[config.mk]
export PLATFORM = asap7
export DESIGN_NAME = hp_add_arbiter
export DESIGN_NICKNAME = d
export VERILOG_FILES = /design/src/rtl/hp_fp_pkg.sv /design/src/rtl/hp_adder.sv /design/src/rtl/rr_arbiter.sv /design/src/rtl/hp_add_arbiter.sv
export SDC_FILE = /design/constraint.sdc
export NUM_CORES = 1
export LEC_CHECK = 0
export BUFFER_PORTS_ARGS = -buffer_cell BUFx2_ASAP7_75t_R
export CAP_MARGIN = 20
export CORE_MARGIN = 2
export CORE_UTILIZATION = 30
export CORNER = TC
export DETAILED_ROUTE_END_ITERATION = 10
export PLACE_DENSITY = 0.48
export SLEW_MARGIN = 20
export SYNTH_ARGS = -nofsm -noshare
export SYNTH_HDL_FRONTEND = slang
export SYNTH_SLANG_ARGS = --single-unit
[constraint.sdc]
# times in ps, capacitances in fF
create_clock -name clk -period 1590 [get_ports clk]
set_input_delay 79.5 -clock clk [delete_from_list [all_inputs] [get_ports clk]]
set_output_delay 79.5 -clock clk [all_outputs]
set_load 1 [all_outputs]
[src/rtl/hp_fp_pkg.sv]
// FP16 field layout, special encodings and exception codes
// shared by the half-precision adder datapath and its arbiter.
package hp_fp_pkg;

  localparam int SIGN_BIT = 15;
  localparam int EXP_HI   = 14;
  localparam int EXP_LO   = 10;
  localparam int MAN_HI   = 9;

  localparam logic [15:0] QNAN = 16'hFFFF;
  localparam logic [15:0] PINF = 16'h7C00;
  localparam logic [15:0] NINF = 16'hFC00;

  localparam logic [1:0] EXC_NONE = 2'b00;
  localparam logic [1:0] EXC_POVF = 2'b01;
  localparam logic [1:0] EXC_NOVF = 2'b10;
  localparam logic [1:0] EXC_NAN  = 2'b11;

  function automatic logic is_nan(input logic [15:0] x);
    return (&x[EXP_HI:EXP_LO]) & (|x[MAN_HI:0]);
  endfunction

  function automatic logic is_inf(input logic [15:0] x);
    return (&x[EXP_HI:EXP_LO]) & ~(|x[MAN_HI:0]);
  endfunction

  // Subnormals share the exponent of the smallest normal.
  function automatic logic [4:0] eff_exp(input logic [15:0] x);
    return (x[EXP_HI:EXP_LO] == 5'd0) ? 5'd1 : x[EXP_HI:EXP_LO];
  endfunction

  // Significand with hidden bit and three guard bits.
  function automatic logic [13:0] sig(input logic [15:0] x);
    return {x[EXP_HI:EXP_LO] != 5'd0, x[MAN_HI:0], 3'b000};
  endfunction

endpackage

[src/rtl/hp_adder.sv]
// Combinational FP16 adder, round-to-nearest-even, saturating
// overflow to signed infinity with an exception code.
module hp_adder
  import hp_fp_pkg::*;
(
  input  logic [15:0] a,
  input  logic [15:0] b,
  output logic [15:0] sum,
  output logic [1:0]  exc
);

  logic [15:0] big, sml;
  logic [4:0]  e_big, e_sml, d;
  logic [13:0] m_big, m_sml, nrm;
  logic [14:0] raw, pk;
  logic [5:0]  e;
  logic        rnd, s_out, nan_c, inf_c;

  always_comb begin
    big   = a;
    sml   = b;
    if (a[14:0] < b[14:0]) begin
      big = b;
      sml = a;
    end
    e_big = eff_exp(big);
    e_sml = eff_exp(sml);
    d     = e_big - e_sml;
    m_big = sig(big);
    m_sml = (d > 5'd13) ? 14'd0 : (sig(sml) >> d);
    if (big[SIGN_BIT] == sml[SIGN_BIT])
      raw = {1'b0, m_big} + {1'b0, m_sml};
    else
      raw = {1'b0, m_big} - {1'b0, m_sml};

    e   = {1'b0, e_big};
    nrm = raw[13:0];
    if (raw[14]) begin
      nrm = raw[14:1];
      e   = e + 6'd1;
    end else begin
      for (int i = 0; i < 13; i++) begin
        if (!nrm[13] && e > 6'd1) begin
          nrm = nrm << 1;
          e   = e - 6'd1;
        end
      end
    end

    // Rounding carry may ripple into the exponent field.
    rnd   = nrm[2] & (nrm[1] | nrm[0] | nrm[3]);
    pk    = {(nrm[13] ? e[4:0] : 5'd0), nrm[12:3]} + {14'd0, rnd};
    s_out = (raw == 15'd0) ? 1'b0 : big[SIGN_BIT];
    sum   = {s_out, pk};
    exc   = EXC_NONE;
    if (e >= 6'd31 || pk[14:10] == 5'd31) begin
      sum = s_out ? NINF : PINF;
      exc = s_out ? EXC_NOVF : EXC_POVF;
    end

    nan_c = is_nan(a) | is_nan(b)
          | (is_inf(a) & is_inf(b) & (a[SIGN_BIT] ^ b[SIGN_BIT]));
    inf_c = !nan_c && (is_inf(a) || is_inf(b));
    unique case (1'b1)
      nan_c: begin
        sum = QNAN;
        exc = EXC_NAN;
      end
      inf_c: begin
        sum = is_inf(a) ? a : b;
        exc = EXC_NONE;
      end
      default: ;
    endcase
  end

endmodule

[src/rtl/rr_arbiter.sv]
// Combinational round-robin grant: first valid index at or
// after ptr, wrapping modulo NUM_REQ.
module rr_arbiter #(
  parameter int NUM_REQ = 4,
  parameter int ID_W    = 2
) (
  input  logic [NUM_REQ-1:0] valid,
  input  logic [ID_W-1:0]    ptr,
  output logic [NUM_REQ-1:0] grant,
  output logic [ID_W-1:0]    gnt_id,
  output logic               any
);

  always_comb begin
    int j;
    logic [ID_W-1:0] idx;
    j      = 0;
    idx    = '0;
    grant  = '0;
    gnt_id = '0;
    any    = 1'b0;
    for (int k = 0; k < NUM_REQ; k++) begin
      j = int'(ptr) + k;
      if (j >= NUM_REQ) j = j - NUM_REQ;
      idx = ID_W'(j);
      if (!any && valid[idx]) begin
        any        = 1'b1;
        grant[idx] = 1'b1;
        gnt_id     = idx;
      end
    end
  end

endmodule

[src/rtl/hp_add_arbiter.sv]
// Round-robin shared FP16 adder: operand stage, result stage,
// tagged response channel and saturating exception counters.
module hp_add_arbiter
  import hp_fp_pkg::*;
#(
  parameter int NUM_REQ = 4,
  parameter int ID_W    = 2,
  parameter int CNT_W   = 16
) (
  input  logic                  clk,
  input  logic                  rst,
  input  logic [NUM_REQ-1:0]    req_valid,
  output logic [NUM_REQ-1:0]    req_ready,
  input  logic [16*NUM_REQ-1:0] req_a,
  input  logic [16*NUM_REQ-1:0] req_b,
  output logic                  rsp_valid,
  input  logic                  rsp_ready,
  output logic [ID_W-1:0]       rsp_id,
  output logic [15:0]           rsp_sum,
  output logic [1:0]            rsp_exc,
  input  logic                  cnt_clr,
  output logic [CNT_W-1:0]      ovf_cnt,
  output logic [CNT_W-1:0]      nan_cnt
);

  logic              s1_valid, s2_valid;
  logic              s1_ready, s2_ready, s2_load, xfer;
  logic [15:0]       s1_a, s1_b, s2_sum, add_sum;
  logic [1:0]        s2_exc, add_exc;
  logic [ID_W-1:0]   s1_id, s2_id, rr_ptr, gnt_id;
  logic [NUM_REQ-1:0] grant;

  assign s2_ready = !s2_valid | rsp_ready;
  assign s1_ready = !s1_valid | s2_ready;
  assign s2_load  = s2_ready & s1_valid;

  rr_arbiter #(
    .NUM_REQ (NUM_REQ),
    .ID_W    (ID_W)
  ) u_arb (
    .valid  (req_valid & {NUM_REQ{s1_ready}}),
    .ptr    (rr_ptr),
    .grant  (grant),
    .gnt_id (gnt_id),
    .any    (xfer)
  );

  hp_adder u_add (
    .a   (s1_a),
    .b   (s1_b),
    .sum (add_sum),
    .exc (add_exc)
  );

  assign req_ready = grant;
  assign rsp_valid = s2_valid;
  assign rsp_id    = s2_id;
  assign rsp_sum   = s2_sum;
  assign rsp_exc   = s2_exc;

  always_ff @(posedge clk) begin
    if (rst) begin
      s1_valid <= 1'b0;
      s1_a     <= '0;
      s1_b     <= '0;
      s1_id    <= '0;
      rr_ptr   <= '0;
    end else if (xfer) begin
      s1_valid <= 1'b1;
      s1_a     <= req_a[16*int'(gnt_id) +: 16];
      s1_b     <= req_b[16*int'(gnt_id) +: 16];
      s1_id    <= gnt_id;
      rr_ptr   <= (gnt_id == ID_W'(NUM_REQ-1)) ? '0
                : gnt_id + ID_W'(1);
    end else if (s2_ready) begin
      s1_valid <= 1'b0;
    end
  end

  always_ff @(posedge clk) begin
    if (rst) begin
      s2_valid <= 1'b0;
      s2_sum   <= '0;
      s2_exc   <= '0;
      s2_id    <= '0;
    end else if (s2_load) begin
      s2_valid <= 1'b1;
      s2_sum   <= add_sum;
      s2_exc   <= add_exc;
      s2_id    <= s1_id;
    end else if (rsp_ready) begin
      s2_valid <= 1'b0;
    end
  end

  // Counted on the S2 load so a stalled result is seen only once.
  always_ff @(posedge clk) begin
    if (rst || cnt_clr) begin
      ovf_cnt <= '0;
      nan_cnt <= '0;
    end else if (s2_load) begin
      if ((add_exc == EXC_POVF || add_exc == EXC_NOVF)
          && ovf_cnt != '1)
        ovf_cnt <= ovf_cnt + CNT_W'(1);
      if (add_exc == EXC_NAN && nan_cnt != '1)
        nan_cnt <= nan_cnt + CNT_W'(1);
    end
  end

endmodule

Yosys cells after proc, flatten, opt, wreduce, memory -nomap -nowiden
Cells that the tools add are included.

Output and inout port bits: 57. Register bits: 90.

Reduce and logical (&&, ||, !) cells: 59. Multiplexer cells: 104. Eq/ne operators: 8. Bitwise logic cells: 21. Order comparisons: 28. Shifts and indexed selects: 3. $add $sub $neg: 28.

Operators with widths (count): $mux W14 (27); $mux W6 (26); $shiftx A64 B7 Y16 (2); $mux W16 (5); $gt A6 B1 Y1 const B (12); $sub A6 B1 Y6 const B (12); $add A16 B1 Y16 const B (2); $ne A16 B16 Y1 const B (2); $pmux W16 S2 (1); $logic_and A1 B1 Y1 (23); $mux W2 (11); $reduce_or A10 Y1 (2); $logic_not A1 Y1 (19); $mux W1 (17); $mux W4 (4); $add A14 B14 Y15 (1); $add A15 B1 Y15 (1); $logic_not A15 Y1 (1); $lt A15 B15 Y1 (1); $mux W15 (1); $mux W5 (3); $sub A14 B14 Y15 (1); $shr A14 B5 Y14 (1); $lt A2 B3 Y1 const B (4); other kinds (32) (72).

Longest topological paths before layout
Gate-level depths: netlist of run 1.

Word-level depth: 73. Mapped depth: 57.

Hierarchy
A second synthesis of run 1 with hierarchy kept.

Cell total of the unflattened synthesis: 1919. Area, all modules: 210.973 sq um.

Modules (own cells, without submodules): hp_adder (sequential area each 0.000 sq um, instances 1, area an instance 132.357 sq um, cells each 1201); hp_add_arbiter (sequential area each 26.244 sq um, instances 1, area an instance 75.379 sq um, cells each 689); rr_arbiter (sequential area each 0.000 sq um, instances 1, area an instance 3.237 sq um, cells each 29).

Worst setup path after synthesis of run 1
No wires, ideal clock.

Path kind: flip-flop to flip-flop. Start: register s1_a[14]. End: register ovf_cnt[10]. Period minus slack after synthesis: 1766.4 ps. Slack: -176.4 ps. Cell stages (with the launch flop): 54. Arrival time: 1746.2 ps. Cell sequence: DFFHQNx1 -> BUFx6f -> XOR2x2 -> NOR2x2 -> AO32x1 -> AO21x1 -> AO31x2 -> OR5x1 -> BUFx3 -> NAND3x1 -> XNOR2x2 -> BUFx4f -> NAND2x1 -> AO221x1 -> AND4x1 -> AOI221x1 -> OA33x2 -> OR5x1 -> [... 18 more ...] -> OA211x2 -> BUFx3 -> OA21x2 -> OR4x1 -> OR3x1 -> AND3x2 -> NAND2x2 -> AO221x1 -> AOI22x1 -> OR3x1 -> OR5x1 -> AND3x1 -> OR5x1 -> AO21x2 -> NOR3x2 -> BUFx6f -> AO21x1 -> AND3x2.

Longest elaborated chain between the ends: 73.

RTL lines: start: declaration (line hp_add_arbiter.sv:28) `logic [15:0] s1_a, s1_b, s2_sum, add_sum;`; start signal: assignment (line hp_add_arbiter.sv:70) `s1_a <= req_a[16*int'(gnt_id) +: 16];`; $lt A15 B15 Y1 (line hp_adder.sv:22) `if (a[14:0] < b[14:0]) begin`; $mux W16 (line hp_adder.sv:22); $logic_not A5 Y1 (line hp_fp_pkg.sv:29) `return (x[EXP_HI:EXP_LO] == 5'd0) ? 5'd1 : x[EXP_HI:EXP_LO];`; $mux W5 (line hp_fp_pkg.sv:29); $sub A5 B5 Y5 (line hp_adder.sv:28) `d = e_big - e_sml;`; $shr A14 B5 Y14 or $gt A5 B4 Y1 (tied branches) (line hp_adder.sv:30) `m_sml = (d > 5'd13) ? 14'd0 : (sig(sml) >> d);`; $mux W14 (line hp_adder.sv:30); $sub A14 B14 Y15 or $add A14 B14 Y15 (tied branches) (line hp_adder.sv:34, hp_adder.sv:32); [... 57 more ...]; $eq A5 B5 Y1 (line hp_adder.sv:56) `if (e >= 6'd31 || pk[14:10] == 5'd31) begin`; $logic_or A1 B1 Y1 (line hp_adder.sv:56); $mux W2 (line hp_adder.sv:56); $pmux W2 S2 * (line hp_adder.sv:64) `unique case (1'b1)`; $eq A2 B1 Y1 or $eq A2 B2 Y1 (tied branches) (line hp_add_arbiter.sv:102) `if ((add_exc == EXC_POVF || add_exc == EXC_NOVF)`; $logic_or A1 B1 Y1 * (line hp_add_arbiter.sv:102); $logic_and A1 B1 Y1 * (line hp_add_arbiter.sv:103) `&& ovf_cnt != '1)`; $reduce_and A2 Y1 (no line) *; end signal: assignment (line hp_add_arbiter.sv:104) `ovf_cnt <= ovf_cnt + CNT_W'(1);`; end: declaration (line hp_add_arbiter.sv:22) `output logic [CNT_W-1:0] ovf_cnt,`.

Every way passes the cells marked *; elsewhere a longest branch is shown, timed or not. The select of a mux whose other input is x is not followed. A chain may end at the register's enable or synchronous reset.

Worst setup path after layout of run 1
Start: register s1_a[14]. End: register ovf_cnt[2].

Same word-level chain as after synthesis.

==> parameters.txt, run 1 <==
Parameter                              Value

Status
  Outcome    finished with violations
  Failing checks    negative setup slack

Routing
  Total detailed-routing wirelength    around 6200 µm
  Routed wire per std cell    roughly 2.4 µm
  Ratio of routed vias to standard cells    7.307
  First DRT Iteration DRCs    382
  Via Count    19116
  First-pass DRT Iterations    4
  Residual DRC    0
  Routed Antenna Nets    0

Timing
  Clock Skew    between 5 and 6 ps
  Hold violation count in the final report    0
  Slew at the pin closest to its max-slew limit    236.2 ps
  Number of setup violations in the final report    33
  Final worst slack    -100.4 ps
  Sum of negative setup slack    -2938 ps
  Relative slew margins    0.2618
  RSZ-0062 raised after global routing    true
  Final count of pins violating max slew    0
  Timing-limited maximum frequency    591.6 MHz
  Final period util    1.063
  Minimum period implied by the final worst setup slack    1690 ps

Die
  Die width    30.02 µm
  Y dimension of the die    30.02 µm
  Total core area    664.8 µm²
  Overall die area    901.3 µm²
  Initial core utilization    0.3056
  Floorplan row count    95
  IO Count    193

Setup path
  Biggest cell delay along the critical path    65 ps
  Critical register-to-register path endpoint    ovf_cnt[2]
  Worst-case reg-to-reg path depth    50
  Kind of critical path    reg2reg
  Startpoint type of the worst setup path    flop
  Worst path arrival time    1736 ps
  Max stage delay cell, worst path    DFFHQNx1_ASAP7_75t_R
  R2R Setup Slk    -100 ps
  Highest fanout seen on the critical path    12
  Required time at the endpoint of the critical path    1636 ps
  Kind of capture point of the worst setup path    flop
  Startpoint of the most critical register-to-register path    s1_a[14]

Hold path
  Hold Crit Endpoint    ovf_cnt[15]
  Min-Delay Startpoint    cnt_clr
  Depth of the worst hold-timing path    3
  Tightest Hold Check Type    in2reg

Synth
  Yosys reg bits    90
  Avg Cell Area, Syn    ~0.11 µm²
  Count of unique library cells instantiated by Yosys    53
  Dominant register cell in the synthesized netlist    DFFHQNx1_ASAP7_75t_R
  Total nets after synthesis    1915
  Mapped cell area    about 200 µm²
  Async set-reset flop share out of synthesis    0
  Number of warning messages in the yosys log    1
  Number of cells produced by synthesis    between 1500 and 2000
  Portion of the post-synthesis area used by sequential elements    0.1292

Layout
  Storage element area    26.24 µm²
  Growth of design area from synthesis to finish    31.68%
  Area of the multi-input gates    166.1 µm²
  Most frequent cells in the layout    BUFx3_ASAP7_75t_R, BUFx2_ASAP7_75t_R, NAND2x1_ASAP7_75t_R
  Cell area after layout    267.5 µm²
  Number of filler instances in the final layout    3363
  Final core utilization    0.4024
  Final instance count without filler cells    2616
  Fraction of layout cells with a size suffix above 1    0.5740
  Inserted Diodes    0
  Leading cell type in the layout, fill and taps excluded    BUFx3_ASAP7_75t_R
  NumNets Final    between 2000 and 3000

Clocking
  Clk Tree Root Cell    BUFx8_ASAP7_75t_R
  Number of sinks driven by the clock tree    90
  Source-to-sink clock delay at the later pin of the worst-skew pair    60 ps
  Clock tree from TritonCTS    done
  H-tree levels    3
  Clock-pin slew on the worst setup and hold paths    20 ps
  TritonCTS Buffers    9
  Maximum clock insertion buffer count    2

Global routing
  Wire length of the first global-routing pass    9516 µm
  Global route overflow    0
  Total track usage    0.08054
  Maximum number of pins on one net before global-route repair    46
  Via count of the first global-routing pass    17605

Placement
  Port buffer count    192
  Final Wtd Congestion    between 0.5 and 0.6
  Hpwl dp    5320 µm
  Cell area after placement    between 200 and 300 µm²
  Number of placed instances, taps included    2548

Run
  Max Cap Viol    0
-- cell families (layout without fill, tap and decap cells) --
| kind of cell | Yosys count | in the layout | share of synthesized area |
|---|---|---|---|
| compound gates | 648 | 649 | 0.3944 |
| xor+xnor | 71 | 72 | 0.05627 |
| fa+ha+maj | 11 | 11 | 0.007105 |
| buf+inv | 226 | 823 | 0.06983 |
| flops | 90 | 90 | 0.1292 |
| simple gates | 733 | 733 | 0.3433 |
-- per-stage QoR --
step | hold slack, ps | setup slack [ps]
2_1_floorplan | 56.38 | -133.0
3_3_place_gp | 58.77 | -108.9
3_5_place_dp | 58.24 | -124.8
4_1_cts | 50.88 | -88.90
5_1_grt | 54.05 | -146.0
6_report | 54.52 | -100.4
-- layout make-up --
type | instances | share of cell area
clock buffer | 11 | 0.008284
multi-input combinational | 1465 | 0.6208
clock inverter | 5 | 0.003870
sequential | 90 | 0.09810
tap | 238 | 0.02594
inverter | 117 | 0.01918
timing repair buffer | 690 | 0.2238
-- sequential cells by signal, summed over array words and instances, names as in the netlist --
name,cells
nan_cnt,16
ovf_cnt,16
rr_ptr,2
rsp_exc,2
rsp_id,2
rsp_sum,16
rsp_valid,1
s1_a,16
s1_b,16
s1_id,2
s1_valid,1
-- routing by layer --
metal  track usage  up-vias  routed length, µm  part of all wire
M1               -     7731                  -                 -
M2          0.1745    10504               2437              0.39
M3          0.1747      779               3164              0.51
M4         0.02736      102                516             0.083
M5         0.01087        0                113             0.018
M6               0        0                  0                 0
M7               0        -                  0                 0
-- synthesized netlist by cell type (all sizes together) (17+ instances only) --
library cell | instances | area, µm²
AO221 | 17 | 2.479
XNOR2 | 51 | 8.223
NOR2 | 71 | 6.328
INV | 117 | 5.118
BUF | 109 | 9.069
NAND3 | 19 | 3.047
OR4 | 23 | 2.347
OR3 | 88 | 7.713
AND4 | 34 | 3.485
AO22 | 36 | 4.724
DFFHQN | 90 | 26.24
OR2 | 73 | 6.386
AND3 | 91 | 8.194
OA21 | 110 | 11.23
OR5 | 17 | 1.983
AOI21 | 45 | 5.249
NOR3 | 20 | 3.601
XOR2 | 20 | 3.208
AO21 | 158 | 13.92
OA211 | 112 | 13.06
AOI211 | 26 | 4.549
AND2 | 133 | 11.69
NAND2 | 157 | 13.97
AO211 | 20 | 4.666
OAI21 | 31 | 3.616
OA31 | 20 | 4.374
-- timing repair --
item	4_1_cts	5_1_grt
pin swaps	38	56
setup buffers	20	29
cloned	2	1
resized for setup	24	28
setup endpoints to repair	33	33
hold buffers	0	0
-- critical path, delay by kind of cell, from the launching register on --
kind                   cells  cell delay [ps]
AO/OA/AOI/OAI             20              667
XOR/XNOR                   2               86
buffers and inverters      6              141
flip-flops                 1               65
AND/OR/NAND/NOR           22              702
-- worst max-delay path by stage --
stage,startpoint,endpoint
2_1_floorplan,s1_a[14],ovf_cnt[10]
3_3_place_gp,s1_a[14],ovf_cnt[1]
3_5_place_dp,s1_a[14],ovf_cnt[1]
4_1_cts,s1_a[14],ovf_cnt[2]
5_1_grt,s1_a[14],ovf_cnt[2]
6_report,s1_a[14],ovf_cnt[2]
Power of run 1 is not shown: default switching activity piles up to over one toggle a cycle in this logic, so the estimate is an artifact.
==> run 2: changes to the inputs <==
--- a/config.mk
+++ b/config.mk
@@ -11,7 +11,7 @@
 export CORE_UTILIZATION = 30
 export CORNER = TC
 export DETAILED_ROUTE_END_ITERATION = 10
-export PLACE_DENSITY = 0.48
+export PLACE_DENSITY = 0.47
 export SLEW_MARGIN = 20
 export SYNTH_ARGS = -nofsm -noshare
 export SYNTH_HDL_FRONTEND = slang
==> constraint.sdc (replaced) <==
# times in ps, capacitances in fF
create_clock -name clk -period 1650 [get_ports clk]
set_input_delay 82.5 -clock clk [delete_from_list [all_inputs] [get_ports clk]]
set_output_delay 82.5 -clock clk [all_outputs]
set_load 1 [all_outputs]
==> parameters.txt, run 2 (synthesis results as in run 1) <==
Parameter                              Value

Timing
  Relative slew margins    0.2641 (+0.002367)
  RSZ-0062 raised after global routing    true
  Hold violation count in the final report    0 (unchanged)
  Final worst slack    -39.99 ps (+60.45 ps)
  Clock Skew    6.966 ps (+0.9707 ps)
  Number of setup violations in the final report    29 (-12%)
  Final period util    1.024 (-0.03893)
  Slew at the pin closest to its max-slew limit    235.5 ps (-0.7574 ps)
  Minimum period implied by the final worst setup slack    1690 ps (-0.4482 ps)
  Timing-limited maximum frequency    591.7 MHz (about the same)
  Final count of pins violating max slew    0 (unchanged)

Die
  IO Count    193 (unchanged)
  Die width    30.02 µm (unchanged)
  Initial core utilization    0.3056 (unchanged)
  Floorplan row count    95 (unchanged)
  Overall die area    901.3 µm² (unchanged)
  Y dimension of the die    30.02 µm (unchanged)
  Total core area    664.8 µm² (unchanged)

Global routing
  Maximum number of pins on one net before global-route repair    46 (unchanged)
  Total track usage    0.08045 (-0.00009283)
  Wire length of the first global-routing pass    9479 µm (-0.39%)
  Global route overflow    0 (unchanged)
  Via count of the first global-routing pass    17360 (-1.4%)

Setup path
  Startpoint type of the worst setup path    flop
  Cell type with the highest occurrence count on the critical path    AO21x1_ASAP7_75t_R
  Kind of critical path    reg2reg
  Startpoint of the most critical register-to-register path    s1_a[14]
  Worst path arrival time    1737 ps (about the same)
  Biggest cell delay along the critical path    62 ps (-3 ps)
  Kind of capture point of the worst setup path    flop
  Worst setup path startpoint    s1_a[14]
  Highest fanout seen on the critical path    12 (unchanged)
  Max stage delay cell, worst path    DFFHQNx1_ASAP7_75t_R
  Required time at the endpoint of the critical path    1697 ps (+61 ps)

Routing
  Routed wire per std cell    2.411 µm (+1.2%)
  First-pass DRT Iterations    5 (+1)
  Wire length on M4    520 µm (+0.78%)
  Via Count    19028 (-0.46%)
  Routed Antenna Nets    0 (unchanged)
  Wire length on M2    2453 µm (+0.66%)
  Total detailed-routing wirelength    6225 µm (-0.11%)
  Residual DRC    0 (unchanged)
  First DRT Iteration DRCs    316 (-17%)
  M3 Wirelength    3116 µm (-1.5%)
  Ratio of routed vias to standard cells    7.369 (+0.85%)

Placement
  Setup WS pre-CTS    -72.22 ps (+52.60 ps)
  Final Wtd Congestion    0.5981 (about the same)
  Hpwl dp    5312 µm (-0.16%)
  Number of placed instances, taps included    2521 (-1.1%)
  Port buffer count    192 (unchanged)

Clocking
  H-tree levels    3 (unchanged)
  Number of sinks driven by the clock tree    90 (unchanged)
  Clk Tree Root Cell    BUFx8_ASAP7_75t_R
  Source-to-sink clock delay at the later pin of the worst-skew pair    60 ps (about the same)
  Clock-pin slew on the worst setup and hold paths    21 ps (about the same)
  CTS hold repair buffers    0 (unchanged)
  Clock tree from TritonCTS    done
  TritonCTS Buffers    9 (unchanged)
  Maximum clock insertion buffer count    2 (unchanged)

Layout
  Inserted Diodes    0 (unchanged)
  Leading cell type in the layout, fill and taps excluded    BUFx3_ASAP7_75t_R
  Fraction of layout cells with a size suffix above 1    0.5644 (-0.009592)
  Number of filler instances in the final layout    3439 (+2.3%)
  Final instance count without filler cells    2582 (-1.3%)
  Most frequent cells in the layout    BUFx3_ASAP7_75t_R, BUFx2_ASAP7_75t_R, NAND2x1_ASAP7_75t_R
  NumNets Final    2476 (-1.3%)
  Growth of design area from synthesis to finish    29.55%

Status
  Failing checks    negative setup slack
  Outcome    finished with violations

Run
  Max Cap Viol    0 (unchanged)

Hold path
  Min-Delay Startpoint    rst
  Tightest Hold Check Type    in2reg
-- run 2: cell type report --
| type | count | area, µm² | share of cell area |
|---|---|---|---|
| clock inverter | 5 | 0.5686 | 0.002161 |
| multi-input combinational | 1464 | 165.3 | 0.6281 |
| clock buffer | 10 | 1.779 | 0.006759 |
| timing repair buffer | 658 | 57.21 | 0.2174 |
| sequential | 90 | 26.24 | 0.09972 |
| tap | 238 | 6.940 | 0.02637 |
| inverter | 117 | 5.132 | 0.01950 |
-- run 2: critical path, delay by kind of cell (launching register included) --
kind	cells	cell delay, ps
AND/OR/NAND/NOR	19	634
flip-flops	1	62
buffers and inverters	8	183
AO/OA/AOI/OAI	23	706
XOR/XNOR	2	76
-- run 2: layer usage --
layer | up-vias | part of all wire | track usage
M1 | 7657 | - | -
M2 | 10417 | 0.39 | 0.1768
M3 | 843 | 0.50 | 0.1718
M4 | 111 | 0.084 | 0.02838
M5 | 0 | 0.022 | 0.01065
M6 | 0 | 0 | 0
M7 | - | 0 | 0
-- run 2: final timing paths --
path	endpoint	cells past startpoint	slack (ps)
min	rsp_exc[1]	2	58
min reg2reg	rsp_sum[11]	1	60
max	ovf_cnt[14]	52	-40
max reg2reg	ovf_cnt[14]	52	-40
-- run 2: per-stage QoR --
| step | hold WS, ps | area, µm² | utilization | TNS [ps] |
|---|---|---|---|---|
| finish | 58.48 | 263.2 | 0.3959 | -1001 |
| global route | 56.77 | 263.2 | 0.3959 | -2237 |
| CTS | 57.63 | 261.9 | 0.3939 | -825.0 |
| detailed placement | 59.93 | 254.4 | 0.3826 | -1981 |
| global placement | 58.87 | 253.8 | 0.3818 | -1758 |
| floorplan | 56.38 | 204.5 | - | -1738 |
-- run 2: timing repair --
action | CTS | global route
gates cloned | 3 | 0
pin swaps | 39 | 39
endpoints found under the setup margin | 32 | 32
gates resized for setup | 39 | 11
setup buffers | 34 | 9
Power of run 2 is left out for the same reason.
==> run 3: changes to the inputs <==
--- a/config.mk
+++ b/config.mk
@@ -5,12 +5,14 @@
 export SDC_FILE = /design/constraint.sdc
 export NUM_CORES = 1
 export LEC_CHECK = 0
+export ABC_AREA = 1
 export BUFFER_PORTS_ARGS = -buffer_cell BUFx2_ASAP7_75t_R
 export CAP_MARGIN = 20
 export CORE_MARGIN = 2
 export CORE_UTILIZATION = 30
 export CORNER = TC
 export DETAILED_ROUTE_END_ITERATION = 10
+export MAX_ROUTING_LAYER = M5
 export PLACE_DENSITY = 0.47
 export SLEW_MARGIN = 20
 export SYNTH_ARGS = -nofsm -noshare
==> parameters.txt, run 3 <==
Parameter                              Value

Run
  Max Cap Viol    0 (unchanged)

Die
  Floorplan row count    99 (+4.2%)
  Initial core utilization    0.3040 (-0.001546)
  Total core area    718.8 µm² (+8.1%)
  IO Count    193 (unchanged)
  Overall die area    960.4 µm² (+6.6%)
  Die width    30.99 µm (+3.2%)
  Y dimension of the die    30.99 µm (+3.2%)

Synth
  Mapped cell area    218.5 µm² (+7.6%)
  Most repeated cell in the gate-level netlist after synthesis    INVx1_ASAP7_75t_R
  Number of cells produced by synthesis    2093 (+18%)
  Cell taking the most area after synthesis    DFFHQNx1_ASAP7_75t_R
  Top cells by count, synth    INVx1_ASAP7_75t_R, NAND2x1_ASAP7_75t_R, NOR2x1_ASAP7_75t_R
  Async set-reset flop share out of synthesis    0 (unchanged)
  Number of warning messages in the yosys log    1 (unchanged)
  Count of unique library cells instantiated by Yosys    41 (-23%)
  Portion of the post-synthesis area used by sequential elements    0.1201 (-0.009092)
  Total nets after synthesis    2229 (+16%)
  Dominant register cell in the synthesized netlist    DFFHQNx1_ASAP7_75t_R
  Most area-consuming cells after synthesis    DFFHQNx1_ASAP7_75t_R, AOI21x1_ASAP7_75t_R, NAND2x1_ASAP7_75t_R, OAI21x1_ASAP7_75t_R, OA21x2_ASAP7_75t_R
  Avg Cell Area, Syn    0.1044 µm² (-8.6%)
  Yosys reg bits    90 (unchanged)
  Area share of the largest cell type after synthesis    0.1201 (-0.009092)

Global routing
  GR Layer Usage M2    0.1686 (-0.008171)
  Wire length of the first global-routing pass    9401 µm (-0.82%)
  Total track usage    0.09483 (+0.01438)
  Global route overflow    0 (unchanged)
  M3 global-route usage    0.1530 (-0.01874)
  M4 demand-to-capacity share in global routing    0.01720 (-0.01118)
  Via count of the first global-routing pass    18654 (+7.5%)
  Maximum number of pins on one net before global-route repair    46 (unchanged)
  Layer carrying the most global-route usage    M2

Clocking
  Source-to-sink clock delay at the later pin of the worst-skew pair    58 ps (-2 ps)
  CTS hold repair buffers    0 (unchanged)
  Clock-pin slew on the worst setup and hold paths    19 ps (-2 ps)
  H-tree levels    3 (unchanged)
  Clk Tree Root Cell    BUFx8_ASAP7_75t_R
  TritonCTS Buffers    9 (unchanged)
  Number of sinks driven by the clock tree    90 (unchanged)
  Maximum clock insertion buffer count    2 (unchanged)
  Clock tree from TritonCTS    done

Routing
  Routed wire per std cell    1.910 µm (-21%)
  First DRT Iteration DRCs    292 (-7.6%)
  Routed Antenna Nets    0 (unchanged)
  First-pass DRT Iterations    4 (-1)
  Residual DRC    0 (unchanged)
  Via Count    19761 (+3.9%)
  Ratio of routed vias to standard cells    6.368 (-14%)
  Total detailed-routing wirelength    5928 µm (-4.8%)

Layout
  NumNets Final    2986 (+21%)
  Most frequent cells in the layout    BUFx3_ASAP7_75t_R, INVx1_ASAP7_75t_R, NAND2x1_ASAP7_75t_R
  Cell area after layout    297.8 µm² (+13%)
  Inserted Diodes    0 (unchanged)
  Final instance count without filler cells    3103 (+20%)
  Area of the multi-input gates    174.5 µm² (+5.6%)
  Fraction of layout cells with a size suffix above 1    0.4673 (-0.09717)
  Leading cell type in the layout, fill and taps excluded    BUFx3_ASAP7_75t_R
  Number of filler instances in the final layout    3874 (+13%)
  Storage element area    26.24 µm² (unchanged)
  Growth of design area from synthesis to finish    36.25%

Setup path
  Highest fanout seen on the critical path    8 (-4)
  Kind of critical path    reg2reg
  Startpoint type of the worst setup path    flop
  Biggest cell delay along the critical path    71 ps (+9 ps)
  Cell type with the highest occurrence count on the critical path    AOI21x1_ASAP7_75t_R
  Required time at the endpoint of the critical path    1689 ps (-8 ps)
  Max stage delay cell, worst path    DFFHQNx1_ASAP7_75t_R
  Kind of capture point of the worst setup path    flop
  Worst path arrival time    1964 ps (+227 ps)

Timing
  Final count of pins violating max slew    0 (unchanged)
  Final period util    1.167 (+0.1423)
  Number of setup violations in the final report    33 (+14%)
  Minimum period implied by the final worst setup slack    1925 ps (+234.9 ps)
  Relative slew margins    0.2730 (+0.008873)
  Timing-limited maximum frequency    519.5 MHz (-12%)
  Clock Skew    4.482 ps (-2.484 ps)
  Post-Route Hold Slack    53.12 ps (-5.357 ps)
  Final worst slack    -274.9 ps (-234.9 ps)
  Hold violation count in the final report    0 (unchanged)
  RSZ-0062 raised after global routing    true
  Slew at the pin closest to its max-slew limit    232.6 ps (-2.839 ps)

Placement
  Cell area after placement    281.9 µm² (+11%)
  Number of placed instances, taps included    2983 (+18%)
  Setup WS pre-CTS    -297.4 ps (-225.1 ps)
  Port buffer count    192 (unchanged)
  Hpwl dp    5068 µm (-4.6%)
  Final Wtd Congestion    0.6393 (+6.9%)

Status
  Failing checks    negative setup slack
  Outcome    finished with violations

Hold path
  Tightest Hold Check Type    reg2reg
run 3: worst max-delay path, delay by kind of cell, from the launching register on:
family,cells,cell delay [ps]
AOI/OAI and AO/OA,35,734
buffers and inverters,21,495
and+or+nand+nor,27,470
xor gates and xnor gates,3,114
DFF,1,71
run 3: cell families after synthesis:
logic type,share of synthesized area
compound gates,0.3962
simple gates,0.3144
buf+inv,0.09293
xor+xnor,0.07639
flops,0.1201
run 3: worst paths after layout:
kind / cells past startpoint / from / slack [ps] / end
worst max-delay path: 86 / s1_a[12] / -275 / ovf_cnt[1]
worst min-delay path: 1 / nan_cnt[13] / 53 / nan_cnt[13]
worst max register to register: 86 / s1_a[12] / -275 / ovf_cnt[1]
worst min register to register: 1 / nan_cnt[13] / 53 / nan_cnt[13]
run 3: final cells by class:
class	count	share of cell area
Sequential cell	90	0.08814
Tap cell	248	0.02429
Clock buffer	12	0.008128
Timing Repair Buffer	835	0.2467
Clock inverter	4	0.002840
Multi-Input combinational cell	1625	0.5861
Inverter	289	0.04382
run 3: what timing repair did:
| item | in CTS | in global routing |
|---|---|---|
| pin swaps | 60 | 90 |
| resized for setup | 44 | 13 |
| gates cloned | 4 | 1 |
| endpoints found under the setup margin | 33 | 33 |
| setup buffers | 51 | 46 |
run 3: per-layer routing:
layer  vias to the layer above  wire, µm
M4                         131       351
M5                           0       158
M7                           -         0
M1                        8411         -
M2                       10592      2466
M6                           0         0
M3                         627      2952
run 3: metrics by stage:
step / utilization / TNS, ps
global route: 0.4142 / -11526
finish: 0.4142 / -8707
global placement: 0.3922 / -8942
CTS: 0.4063 / -8583
floorplan: - / -14085
detailed placement: 0.3922 / -9440
Power of run 3 is left out for the same reason.
